**config.mk**
```make
export PLATFORM = asap7
export DESIGN_NAME = mem_port_arbiter_flat
export DESIGN_NICKNAME = d
export VERILOG_FILES = /design/src/rtl/mem_port_arbiter_if.sv /design/src/rtl/mem_port_arbiter.sv /design/src/flat_wrapper.sv
export SDC_FILE = /design/constraint.sdc
export NUM_CORES = 1
export LEC_CHECK = 0
export BUFFER_PORTS_ARGS = -buffer_cell BUFx4_ASAP7_75t_R
export CAP_MARGIN = 15
export CORE_AREA = 2 2 9.6 17.3
export CORNER = TC
export DETAILED_ROUTE_END_ITERATION = 16
export DIE_AREA = 0 0 11.6 19.3
export PLACE_DENSITY = 0.81
export SYNTH_ARGS = -nofsm -noshare
export SYNTH_HDL_FRONTEND = slang
export SYNTH_SLANG_ARGS = --single-unit
```
**constraint.sdc**
```tcl
# times in ps, capacitances in fF
create_clock -name CLK -period 300 [get_ports CLK]
set_clock_uncertainty 20 [all_clocks]
set_input_delay 45 -clock CLK [delete_from_list [all_inputs] [get_ports CLK]]
set_output_delay 45 -clock CLK [all_outputs]
set_load 0.5 [all_outputs]
```
**src/rtl/mem_port_arbiter_if.sv**
```systemverilog
`default_nettype none
// mem_port_arbiter_if : requester, memory and debug signals of the shared memory port | rev 1.0

interface mem_port_arbiter_if #(
  parameter int ADDR_W = 16,
  parameter int DATA_W = 32
);
  logic              CpuReq;
  logic              CpuWe;
  logic [ADDR_W-1:0] CpuAddr;
  logic [DATA_W-1:0] CpuWData;
  logic              CpuGnt;
  logic              CpuRValid;
  logic [DATA_W-1:0] CpuRData;

  logic              DmaReq;
  logic              DmaWe;
  logic [ADDR_W-1:0] DmaAddr;
  logic [DATA_W-1:0] DmaWData;
  logic              DmaGnt;
  logic              DmaRValid;
  logic [DATA_W-1:0] DmaRData;

  logic [ADDR_W-1:0] MemAddr;
  logic [DATA_W-1:0] MemWData;
  logic              MemWe;
  logic [DATA_W-1:0] MemRData;
  logic [1:0]        Owner;

  modport master (
    output CpuReq, CpuWe, CpuAddr, CpuWData,
    output DmaReq, DmaWe, DmaAddr, DmaWData,
    output MemRData,
    input  CpuGnt, CpuRValid, CpuRData,
    input  DmaGnt, DmaRValid, DmaRData,
    input  MemAddr, MemWData, MemWe, Owner
  );

  modport slave (
    input  CpuReq, CpuWe, CpuAddr, CpuWData,
    input  DmaReq, DmaWe, DmaAddr, DmaWData,
    input  MemRData,
    output CpuGnt, CpuRValid, CpuRData,
    output DmaGnt, DmaRValid, DmaRData,
    output MemAddr, MemWData, MemWe, Owner
  );
endinterface

`default_nettype wire

```
**src/rtl/mem_port_arbiter.sv**
```systemverilog
`default_nettype none
// mem_port_arbiter : round-robin CPU/DMA share of one memory port, hold limit, registered read return | rev 1.0

module mem_port_arbiter #(
  parameter int ADDR_W   = 16,
  parameter int DATA_W   = 32,
  parameter int MAX_HOLD = 8
) (
  input  logic               CLK,
  input  logic               RST,
  mem_port_arbiter_if.slave  bus
);

  localparam logic [1:0] S_IDLE = 2'b00;
  localparam logic [1:0] S_CPU  = 2'b01;
  localparam logic [1:0] S_DMA  = 2'b10;

  localparam int              HOLD_W    = (MAX_HOLD > 1) ? $clog2(MAX_HOLD) : 1;
  localparam logic [HOLD_W-1:0] HOLD_LAST = HOLD_W'(MAX_HOLD - 1);

  logic [1:0]        r_owner;
  logic              r_last;      // 0 = CPU won last, 1 = DMA won last
  logic [HOLD_W-1:0] r_hold;
  logic              r_cpu_rvalid, r_dma_rvalid;
  logic [DATA_W-1:0] r_cpu_rdata,  r_dma_rdata;

  logic              w_cpu_gnt, w_dma_gnt;
  logic              w_own_req, w_oth_req;
  logic [1:0]        w_oth;
  logic [1:0]        w_next;
  logic [HOLD_W-1:0] w_hold_nxt;

  assign w_cpu_gnt = bus.CpuReq && (r_owner == S_CPU) && !RST;
  assign w_dma_gnt = bus.DmaReq && (r_owner == S_DMA) && !RST;

  always_comb begin
    bus.MemAddr  = '0;
    bus.MemWData = '0;
    case (r_owner)
      S_CPU: begin
        bus.MemAddr  = bus.CpuAddr;
        bus.MemWData = bus.CpuWData;
      end
      S_DMA: begin
        bus.MemAddr  = bus.DmaAddr;
        bus.MemWData = bus.DmaWData;
      end
      default: ;
    endcase
  end

  assign bus.MemWe = (w_cpu_gnt && bus.CpuWe) || (w_dma_gnt && bus.DmaWe);

  // View the current owner's request against the other side's, independent of who owns.
  always_comb begin
    w_own_req = 1'b0;
    w_oth_req = 1'b0;
    w_oth     = S_IDLE;
    case (r_owner)
      S_CPU: begin
        w_own_req = bus.CpuReq;
        w_oth_req = bus.DmaReq;
        w_oth     = S_DMA;
      end
      S_DMA: begin
        w_own_req = bus.DmaReq;
        w_oth_req = bus.CpuReq;
        w_oth     = S_CPU;
      end
      default: ;
    endcase
  end

  always_comb begin
    w_next     = r_owner;
    w_hold_nxt = r_hold;
    case (r_owner)
      S_IDLE: begin
        if (bus.CpuReq && bus.DmaReq) w_next = r_last ? S_CPU : S_DMA;
        else if (bus.CpuReq)          w_next = S_CPU;
        else if (bus.DmaReq)          w_next = S_DMA;
      end
      S_CPU, S_DMA: begin
        if (!w_own_req) begin
          w_next = w_oth_req ? w_oth : S_IDLE;
        end else if (w_oth_req) begin
          if (r_hold == HOLD_LAST) w_next = w_oth;
          else                     w_hold_nxt = r_hold + 1'b1;
        end else begin
          w_hold_nxt = '0;
        end
      end
      default: w_next = S_IDLE;
    endcase
  end

  always_ff @(posedge CLK) begin
    if (RST) begin
      r_owner <= S_IDLE;
      r_last  <= 1'b1;
      r_hold  <= '0;
    end else begin
      r_owner <= w_next;
      if (w_next != r_owner && w_next != S_IDLE) begin
        r_last <= (w_next == S_DMA);
        r_hold <= '0;
      end else begin
        r_hold <= w_hold_nxt;
      end
    end
  end

  always_ff @(posedge CLK) begin
    if (RST) begin
      r_cpu_rvalid <= 1'b0;
      r_dma_rvalid <= 1'b0;
      r_cpu_rdata  <= '0;
      r_dma_rdata  <= '0;
    end else begin
      r_cpu_rvalid <= w_cpu_gnt && !bus.CpuWe;
      r_dma_rvalid <= w_dma_gnt && !bus.DmaWe;
      if (w_cpu_gnt && !bus.CpuWe) r_cpu_rdata <= bus.MemRData;
      if (w_dma_gnt && !bus.DmaWe) r_dma_rdata <= bus.MemRData;
    end
  end

  assign bus.CpuGnt    = w_cpu_gnt;
  assign bus.DmaGnt    = w_dma_gnt;
  assign bus.CpuRValid = r_cpu_rvalid;
  assign bus.DmaRValid = r_dma_rvalid;
  assign bus.CpuRData  = r_cpu_rdata;
  assign bus.DmaRData  = r_dma_rdata;
  assign bus.Owner     = r_owner;

endmodule

`default_nettype wire

```
**src/flat_wrapper.sv**
```systemverilog
// flat-port wrapper written by rule: the top's interface ports become plain ports
module mem_port_arbiter_flat 
#(
  parameter int ADDR_W   = 16,
  parameter int DATA_W   = 32,
  parameter int MAX_HOLD = 8
)
  (CLK, RST, bus_CpuReq, bus_CpuWe, bus_CpuAddr, bus_CpuWData, bus_DmaReq, bus_DmaWe, bus_DmaAddr, bus_DmaWData, bus_MemRData, bus_CpuGnt, bus_CpuRValid, bus_CpuRData, bus_DmaGnt, bus_DmaRValid, bus_DmaRData, bus_MemAddr, bus_MemWData, bus_MemWe, bus_Owner);
  mem_port_arbiter_if #(.ADDR_W(ADDR_W), .DATA_W(DATA_W)) bus_i ();
  input  logic CLK;
  input  logic RST;
  input wire logic [$bits(bus_i.CpuReq)-1:0] bus_CpuReq;
  input wire logic [$bits(bus_i.CpuWe)-1:0] bus_CpuWe;
  input wire logic [$bits(bus_i.CpuAddr)-1:0] bus_CpuAddr;
  input wire logic [$bits(bus_i.CpuWData)-1:0] bus_CpuWData;
  input wire logic [$bits(bus_i.DmaReq)-1:0] bus_DmaReq;
  input wire logic [$bits(bus_i.DmaWe)-1:0] bus_DmaWe;
  input wire logic [$bits(bus_i.DmaAddr)-1:0] bus_DmaAddr;
  input wire logic [$bits(bus_i.DmaWData)-1:0] bus_DmaWData;
  input wire logic [$bits(bus_i.MemRData)-1:0] bus_MemRData;
  output wire logic [$bits(bus_i.CpuGnt)-1:0] bus_CpuGnt;
  output wire logic [$bits(bus_i.CpuRValid)-1:0] bus_CpuRValid;
  output wire logic [$bits(bus_i.CpuRData)-1:0] bus_CpuRData;
  output wire logic [$bits(bus_i.DmaGnt)-1:0] bus_DmaGnt;
  output wire logic [$bits(bus_i.DmaRValid)-1:0] bus_DmaRValid;
  output wire logic [$bits(bus_i.DmaRData)-1:0] bus_DmaRData;
  output wire logic [$bits(bus_i.MemAddr)-1:0] bus_MemAddr;
  output wire logic [$bits(bus_i.MemWData)-1:0] bus_MemWData;
  output wire logic [$bits(bus_i.MemWe)-1:0] bus_MemWe;
  output wire logic [$bits(bus_i.Owner)-1:0] bus_Owner;
  assign bus_i.CpuReq = bus_CpuReq;
  assign bus_i.CpuWe = bus_CpuWe;
  assign bus_i.CpuAddr = bus_CpuAddr;
  assign bus_i.CpuWData = bus_CpuWData;
  assign bus_i.DmaReq = bus_DmaReq;
  assign bus_i.DmaWe = bus_DmaWe;
  assign bus_i.DmaAddr = bus_DmaAddr;
  assign bus_i.DmaWData = bus_DmaWData;
  assign bus_i.MemRData = bus_MemRData;
  assign bus_CpuGnt = bus_i.CpuGnt;
  assign bus_CpuRValid = bus_i.CpuRValid;
  assign bus_CpuRData = bus_i.CpuRData;
  assign bus_DmaGnt = bus_i.DmaGnt;
  assign bus_DmaRValid = bus_i.DmaRValid;
  assign bus_DmaRData = bus_i.DmaRData;
  assign bus_MemAddr = bus_i.MemAddr;
  assign bus_MemWData = bus_i.MemWData;
  assign bus_MemWe = bus_i.MemWe;
  assign bus_Owner = bus_i.Owner;
  mem_port_arbiter #(.ADDR_W(ADDR_W), .DATA_W(DATA_W), .MAX_HOLD(MAX_HOLD)) u_core (.CLK(CLK), .RST(RST), .bus(bus_i));
endmodule
```
==> flow_summary.yaml, run 1 <==
die:
  num_rows: 56
  die-area_um2: 224
  initial_core_util_pct: 44.4
  fp.dieH_um: 19.3
  die_w_um: 11.6
  coreArea_um2: 113
  pin_count: 253
sta:
  post-route-period-util_pct: 107
  period_needed_ps: 320
  setup_ws_ps: -20.1
  worstMarginPinSlew_ps: 95.3
  tns_ps: -615
  finalSetupViolations: 50
  slew_headroom_pct: 70.2
  holdWs_ps: 5.10
  slew_viol_final: 0
  finalHoldViolCount: 0
  fmax_ghz: 3.12
  rsz0062_at_grt: "true"
yosys:
  ys_seq_area_share_pct: 41.7
  synth_cells: 396
  syn_avg_cell_area_um2: 0.127
  synth.top_cell.area_share_pct: 41.7
  yosys.area.top_type: "DFFHQNx1"
  yosys-top-cells-area: "DFFHQNx1, AO22x1, AND3x1"
  syn_area_um2: 50.4
  synthDistinctLibCells: 26
  yosys_warnings: 1
  ys_seq_elements: 72
  synth.net_count: 530
route:
  wl_per_cell_um: 2.35
  vias: 5071
  viasPerCell: 6.29
  drtAntennaViolNets: 0
  initialDrtViolationCount: 87
  drc: 0
  drt_wl_total_um: 1900
  dr.pass1.iters: 4
finish:
  final_nets: 823
  finalNonFillerCells: 806
  fin_util_pct: 76.1
  areaGrowthSynthToFinish_pct: 71.4
  multi_input_area_um2: 23.5
  drive_gt1_share_pct: 65.1
  fillCellCount: 538
  stdcell_area_um2: 86.3
  antenna_cells: 0
  seq_area_um2: 21.0
place:
  gp_congestion: 0.543
  place_hpwl_um: 1430
  dpl.cell_count: 741
  place_area_um2: 77.4
  portBuffers: 252
hold_path:
  hp-start: "bus_DmaReq"
  hold_path.class: "in2reg"
clocking:
  clkTransAtPathRegs_ps: 22
  clock_sinks: 72
  cts_made_buffers: 9
  tritoncts: "built"
  clockRootBuffer: "BUFx4"
  clockBufferDepth: 2
  htreeDepth: 3
  insertion_delay_ps: 62
grt:
  grt_pass1_wl_um: 2790
  grt_overflow: 0
  grt_pass1_vias: 4781
  grt_usage_pct: 9.87
  grt_max_degree: 34
setup_path:
  startpoint: "u_core.bus.Owner[0]$_SDFF_PP0_"
  critPathMaxFanout: 13
  timing.rr.start: "u_core.bus.Owner[0]$_SDFF_PP0_"
  critical_path_class: "reg2out"
  critPathLaunchType: "flip-flop"
  required_ps: 235
  cp.arrival_ps: 255
  cp-end-kind: "primary output"
power_and_ir_drop:
  ir_drop_v: 0.00233
  power_leakage_nw: 104
  pwr_density_cell_nw_per_um2: 7530
flow_run:
  maxCapViolCount: 0
status:
  status: "complete, but fails checks"
  violations: "setup timing"
## flip-flops by register name, summed over array words and instances, names as in the netlist
| name | count |
|---|---|
| u_core.bus.CpuRData | 32 |
| u_core.bus.CpuRValid | 1 |
| u_core.bus.DmaRData | 32 |
| u_core.bus.DmaRValid | 1 |
| u_core.bus.Owner | 2 |
| u_core.r_hold | 3 |
| u_core.r_last | 1 |
## path summary, 6_finish.rpt
path | to | slack [ps] | cells past startpoint
worst min register to register | u_core.bus.DmaRData[19]$_SDFFE_PP0P_ | 58 | 3
worst max register to register | u_core.bus.DmaRData[21]$_SDFFE_PP0P_ | 5 | 7
worst min-delay path | u_core.bus.Owner[0]$_SDFF_PP0_ | 5 | 3
worst max-delay path | bus_MemAddr[0] | -20 | 5
## synthesized netlist by cell type
master     n
DFFHQNx1  72
AND3x1    70
INVx1     69
AO21x2    59
AO22x1    49
BUFx2     17
BUFx6f    11
AO21x1     8
OR3x1      5
NAND2x1    4
OA21x2     4
BUFx3      3
BUFx4f     3
OR4x1      3
AND2x2     2
AND3x2     2
AOI22x1    2
INVx3      2
NOR3x1     2
OA211x2    2
OR5x2      2
AND5x1     1
INVx2      1
INVx4      1
INVx5      1
OAI21x1    1
## critical path: stages (launching register included)
cell	delay, ps
DFFHQNx2	79
INVx4	13
AND2x4	25
BUFx6f	24
AO22x2	27
BUFx4	24
## routing by layer
| layer | track usage [%] | wire length [µm] |
|---|---|---|
| M2 | 21.1 | 699 |
| M3 | 17.2 | 769 |
| M4 | 7.17 | 307 |
| M5 | 3.50 | 119 |
| M6 | 0 | 0 |
| M7 | 0 | 0 |
## metrics by stage
| step | total power, mW | setup WS, ps |
|---|---|---|
| final | 0.650 | -20.1 |
| after global routing | 0.668 | -28.4 |
| after CTS | 0.646 | -19.4 |
| after detailed placement | 0.443 | 17.1 |
| after global placement | 0.442 | 23.5 |
| after floorplan | 0.356 | 42.6 |
## power breakdown
part / switching [mW] / internal [mW]
combinational: 0.0552 / 0.118
sequential: 0.00322 / 0.291
clock: 0.101 / 0.0807
total: 0.160 / 0.490
## layout make-up
cell class,count,area share [%]
Clock buffer,12,1.47
Sequential cell,72,24.4
Timing Repair Buffer,315,38.8
Tap cell,112,3.78
Inverter,74,3.99
Clock inverter,4,0.389
Multi-Input combinational cell,217,27.2
## layout by cell type (no fill, tap or decap), drive strengths merged
| cell | synthesis | layout |
|---|---|---|
| OR3 | 5 | 5 |
| OR4 | 3 | 3 |
| AO22 | 49 | 49 |
| NAND2 | 4 | 4 |
| INV | 74 | 78 |
| BUF | 34 | 327 |
| AND2 | 2 | 3 |
| NOR3 | 2 | 2 |
| DFFHQN | 72 | 72 |
| AO21 | 67 | 67 |
| OAI21 | 1 | 1 |
| AND3 | 72 | 72 |
| AND5 | 1 | 1 |
| AOI22 | 2 | 2 |
| OR5 | 2 | 2 |
| OA21 | 4 | 4 |
| OA211 | 2 | 2 |
## cell families (layout without fill, tap and decap cells)
group / after synthesis / in the layout / share of synthesized area [%]
compound gates: 125 / 125 / 28.2
buf+inv: 108 / 405 / 13.6
simple gates: 91 / 92 / 16.5
flops: 72 / 72 / 41.7
## timing repair
| action | CTS | global route |
|---|---|---|
| setup buffers | 7 | 2 |
| pin swaps | 28 | 3 |
| endpoints found under the setup margin | 51 | 51 |
| resized for setup | 123 | 33 |
| cloned | 6 | 0 |
| endpoints found under the hold margin | 66 | 0 |
| hold buffers | 34 | 0 |
Note: power is estimated with default switching activity, not from simulation.
==> run 2, diff against run 1 <==
Settings changed: HOLD_SLACK_MARGIN from default to 8.0, PLACE_DENSITY 0.81 to 0.77.
==> run 2 against run 1 <==
The flow still finishes with violations (setup timing); final cell count is 3.7% higher; die area stayed put; register-to-register slack better by 4 ps; via count is 1.8% higher; largest power group unchanged; power is 10% higher; maximum frequency is 0.55% lower; worst setup slack worse by 1.8 ps; first-iteration DRC count is 89% higher; global-route usage is 0.37 points lower.
==> flow_summary.yaml, run 2 (synthesized netlist as in run 1, its figures left out) <==
status:
  status: "complete, but fails checks"
  violations: "setup timing"
clocking:
  clock_sinks: 72
  clkTransAtPathRegs_ps: 24
  tritoncts: "built"
  clockRootBuffer: "BUFx4"
  clockBufferDepth: 2
  cts_made_buffers: 9
  htreeDepth: 3
  insertion_delay_ps: 63
route:
  dr.pass1.iters: 3
  drt_wl_total_um: 1850
  wl_m4_um: 280
  m3_wirelength_um: 763
  vias: 5161
  viasPerCell: 6.17
  drt-m2-wl_um: 642
  wl_per_cell_um: 2.21
  initialDrtViolationCount: 164
  drtAntennaViolNets: 0
  drc: 0
grt:
  grt_usage_pct: 9.50
  grt_pass1_wl_um: 2720
  grt_overflow: 0
  grt_pass1_vias: 4732
  grt_max_degree: 47
sta:
  finalHoldViolCount: 0
  slew_viol_final: 0
  holdWs_ps: 17.5
  post-route-period-util_pct: 107
  finalSetupViolations: 49
  setup_ws_ps: -21.9
  rsz0062_at_grt: "true"
  slew_headroom_pct: 63.8
  worstMarginPinSlew_ps: 116
  fmax_ghz: 3.11
  period_needed_ps: 322
place:
  portBuffers: 252
  gp_congestion: 0.545
  place_hpwl_um: 1340
  dpl.cell_count: 736
  place_ws_ps: 11.6
finish:
  drive_gt1_share_pct: 63.3
  mostFrequentLayoutCells: "BUFx4, BUFx2, DFFHQNx1, AND3x1, INVx1"
  fillCellCount: 541
  final_nets: 853
  areaGrowthSynthToFinish_pct: 74.6
  antenna_cells: 0
  layout_commonest_cell: "BUFx4"
  finalNonFillerCells: 836
setup_path:
  critPathLaunchType: "flip-flop"
  critPathMaxFanout: 21
  cp.arrival_ps: 257
  required_ps: 235
  critical_path_class: "reg2out"
  cp-end-kind: "primary output"
power_and_ir_drop:
  pwr-share-comb_pct: 23.7
  p_int_uw: 543
  swShare_pct: 24.2
  pwr_density_cell_nw_per_um2: 8140
  p_sw_uw: 173
  power_frac_clock_pct: 35.3
  ir_drop_v: 0.00365
  power_leakage_nw: 102
  share_seq_of_total_power_pct: 41.0
hold_path:
  hold_path.class: "in2reg"
die:
  fp.dieH_um: 19.3
  initial_core_util_pct: 44.4
  die_w_um: 11.6
  die-area_um2: 224
  pin_count: 253
  coreArea_um2: 113
  num_rows: 56
flow_run:
  maxCapViolCount: 0
[run 2: per-layer routing]
layer / GRT usage (%) / up-vias / part of all wire (%)
M6: 0 / 0 / 0
M1: - / 2001 / -
M7: 0 / - / 0
M2: 19.6 / 2621 / 35
M3: 16.4 / 415 / 41
M5: 4.60 / 0 / 8.7
M4: 6.73 / 124 / 15
[run 2: worst paths after layout]
| check | from | to | slack, ps | cells past startpoint |
|---|---|---|---|---|
| worst max-delay path | u_core.bus.Owner[1]$_SDFF_PP0_ | bus_MemWData[2] | -22 | 6 |
| worst min-delay path | bus_DmaReq | u_core.bus.Owner[0]$_SDFF_PP0_ | 18 | 4 |
| worst max register to register | u_core.bus.Owner[1]$_SDFF_PP0_ | u_core.bus.CpuRData[26]$_SDFFE_PP0P_ | 8 | 7 |
| worst min register to register | u_core.bus.CpuRData[28]$_SDFFE_PP0P_ | u_core.bus.CpuRData[28]$_SDFFE_PP0P_ | 57 | 3 |
[run 2: cell type report]
class                           instances  area, µm²  area share (%)
Multi-Input combinational cell        216       23.0            26.1
Clock buffer                           12       1.91            2.17
Tap cell                              112       3.27            3.71
Timing Repair Buffer                  346       34.7            39.4
Inverter                               74       3.43            3.90
Sequential cell                        72       21.0            23.9
Clock inverter                          4      0.671           0.763
[run 2: stage by stage]
stage	utilization, %	total power [mW]	TNS (ps)	cell area (µm²)
after floorplan	-	0.356	0	50.4
after global placement	67.8	0.441	0	76.9
after detailed placement	67.8	0.441	0	76.9
after CTS	76.6	0.714	-786	87.0
after global routing	77.5	0.733	-1223	87.9
final	77.5	0.716	-777	87.9
[run 2: repair_timing]
item	in CTS	in global routing
setup buffers	6	1
pin swaps	4	1
hold buffers	67	6
resized for setup	71	16
cloned	4	0
hold endpoints to repair	66	9
endpoints found under the setup margin	51	80
[run 2: power groups by stage]
stage / registers [mW] / logic [mW] / clock network (mW)
final: 0.294 / 0.169 / 0.253
after CTS: 0.294 / 0.166 / 0.255
after floorplan: 0.305 / 0.0508 / 0
after detailed placement: 0.307 / 0.134 / 0
after global placement: 0.307 / 0.134 / 0
after global routing: 0.294 / 0.176 / 0.262
[run 2: critical path, stage by stage (launching register included)]
cell,delay [ps]
DFFHQNx1,58
BUFx3,24
INVx5,7
AND2x4,23
BUFx12f,23
AO22x1,29
BUFx4,26
==> run 3, diff against run 2 <==
Settings changed: CORE_AREA 2 2 9.6 17.3 to 2 2 9.5 17.1, CTS_BUF_LIST from default to BUFx8_ASAP7_75t_R, DIE_AREA 0 0 11.6 19.3 to 0 0 11.5 19.1, PLACE_DENSITY 0.77 to 0.79.
==> run 3 against run 2 <==
The run still ends with setup timing unresolved; routed wire length is 6.2% higher; power down 5.4%; worst setup slack improved by 6.1 ps; core utilization grew 0.46 points; global-route usage rose by 0.62 points; critical path depth up 1; register-to-register slack worse by 7 ps; hold slack got worse by 4.6 ps; non-clock buffer count shrank 26; maximum frequency is 1.9% higher; sequential share of layout area rose by 0.66 points; critical endpoint is now bus_MemWData[22].
==> flow_summary.yaml, run 3 (synthesized netlist as in run 1, its figures left out) <==
sta:
  period_needed_ps: 316
  fmax_ghz: 3.17
  finalHoldViolCount: 0
  finalSetupViolations: 49
  rsz0062_at_grt: "true"
  slew_headroom_pct: 71.5
  post-route-period-util_pct: 105
  slew_viol_final: 0
  setup_ws_ps: -15.8
  worstMarginPinSlew_ps: 91.2
  holdWs_ps: 12.9
die:
  fp.dieH_um: 19.1
  pin_count: 253
  die-area_um2: 220
  initial_core_util_pct: 45.8
  coreArea_um2: 110
  num_rows: 55
  die_w_um: 11.5
clocking:
  cts_made_buffers: 9
  clockBufferDepth: 2
  clkTransAtPathRegs_ps: 16
  clockRootBuffer: "BUFx8"
  htreeDepth: 3
  tritoncts: "built"
  clock_sinks: 72
  insertion_delay_ps: 53
power_and_ir_drop:
  pwr_density_cell_nw_per_um2: 7910
  power_uw: 678
  pwr-share-comb_pct: 24.3
  power_frac_clock_pct: 31.9
  ir_drop_v: 0.00319
  swShare_pct: 23.8
  p_sw_uw: 161
  share_seq_of_total_power_pct: 43.8
  power_leakage_nw: 101
  p_int_uw: 516
setup_path:
  cp.depth: 7
  slowest_delay_ps: 63
  critPathLaunchType: "flip-flop"
  path_cells: "BUFx6f -> INVx5 -> AND2x4 -> BUFx6f -> BUFx12f -> AO22x2 -> BUFx6f"
  critPathBufInv: 5
  required_ps: 235
  cp_slowest_cell: "DFFHQNx2"
  critPathMaxFanout: 6
  cp-end-kind: "primary output"
  path_delay_family: "buffers and inverters"
  rr_worst_depth: 7
  critical_path_class: "reg2out"
  path_common_cell: "BUFx6f"
  cp.arrival_ps: 251
finish:
  fin_util_pct: 77.9
  layout_commonest_cell: "BUFx4"
  drive_gt1_share_pct: 60.8
  antenna_cells: 0
  areaGrowthSynthToFinish_pct: 70.0
  fillCellCount: 540
  final_nets: 827
  mostFrequentLayoutCells: "BUFx4, AND3x1, DFFHQNx1, INVx1, AO21x2"
  stdcell_area_um2: 85.6
flow_run:
  maxCapViolCount: 0
status:
  status: "complete, but fails checks"
  violations: "setup timing"
hold_path:
  hold_path.class: "in2reg"
  holdPathStages: 3
route:
  wl_per_cell_um: 2.43
  drc: 0
  viasPerCell: 6.30
  wl_m4_um: 333
  initialDrtViolationCount: 157
  dr.pass1.iters: 4
  m3_wirelength_um: 772
  drt_wl_total_um: 1960
  drt-m2-wl_um: 629
  drtAntennaViolNets: 0
  vias: 5082
place:
  place_hpwl_um: 1480
  place_area_um2: 77.3
  gp_congestion: 0.581
  portBuffers: 252
grt:
  grt_pass1_vias: 4863
  grt_pass1_wl_um: 2800
  grt_usage_pct: 10.1
  grt_max_degree: 34
  grt_overflow: 0
-- run 3: cell types whose count changed in the layout (fill, tap and decap cells not counted), moves of 2 or more --
cell	delta
BUFx8	+9
BUFx12f	+2
INVx5	-2
BUFx3	+8
AO22x2	-6
BUFx2	-39
BUFx24	-2
BUFx4	+6
BUFx6f	-2
BUFx4f	-11
AO22x1	+6
-- run 3: per-layer routing --
| metal | global-route usage, % | part of all wire, % |
|---|---|---|
| M7 | 0 | 0 |
| M6 | 0 | 0 |
| M5 | 6.87 | 11 |
| M4 | 8.23 | 17 |
| M3 | 16.8 | 39 |
| M2 | 18.9 | 32 |
-- run 3: per-stage QoR --
step | TNS, ps | instances | setup WS [ps]
finish | -643 | 807 | -15.8
global route | -960 | 807 | -23.1
detailed placement | 0 | 737 | 6.11
global placement | 0 | 737 | 4.70
floorplan | 0 | 396 | 42.6
CTS | -632 | 803 | -16.8
-- run 3: worst register-to-register path, stage delays in order (launching register included) --
cell and delay [ps]:
DFFHQNx2 63, BUFx3 25, BUFx3 19, BUFx3 21, OR5x2 63, BUFx12f 30
AND3x1 29, AO21x2 25
-- run 3: final timing paths --
check / to / slack, ps / from
setup reg to reg: u_core.bus.CpuRData[15]$_SDFFE_PP0P_ / 1 / u_core.bus.Owner[0]$_SDFF_PP0_
hold / removal: u_core.bus.Owner[0]$_SDFF_PP0_ / 13 / bus_DmaReq
hold reg to reg: u_core.bus.CpuRData[28]$_SDFFE_PP0P_ / 57 / u_core.bus.CpuRData[28]$_SDFFE_PP0P_
setup / recovery: bus_MemWData[22] / -16 / u_core.bus.Owner[1]$_SDFF_PP0_
-- run 3: power by group through the flow --
stage / combinational [mW] / clock (mW) / sequential [mW]
after global placement: 0.134 / 0 / 0.307
after global routing: 0.171 / 0.227 / 0.296
after detailed placement: 0.135 / 0 / 0.307
after floorplan: 0.0508 / 0 / 0.305
final: 0.165 / 0.216 / 0.297
after CTS: 0.158 / 0.218 / 0.297
-- run 3: layout make-up --
| type | count | area (µm²) | area share (%) |
|---|---|---|---|
| Sequential cell | 72 | 21.0 | 24.6 |
| Tap cell | 110 | 3.21 | 3.75 |
| Inverter | 74 | 3.47 | 4.05 |
| Clock inverter | 6 | 0.452 | 0.528 |
| Clock buffer | 9 | 1.57 | 1.84 |
| Timing Repair Buffer | 320 | 33.1 | 38.7 |
| Multi-Input combinational cell | 216 | 22.8 | 26.6 |
-- run 3: timing repair --
item	CTS	global route
endpoints found under the hold margin	66	0
setup buffers	14	3
resized for setup	35	30
cloned	3	1
endpoints found under the setup margin	51	50
pin swaps	7	22
hold buffers	34	0
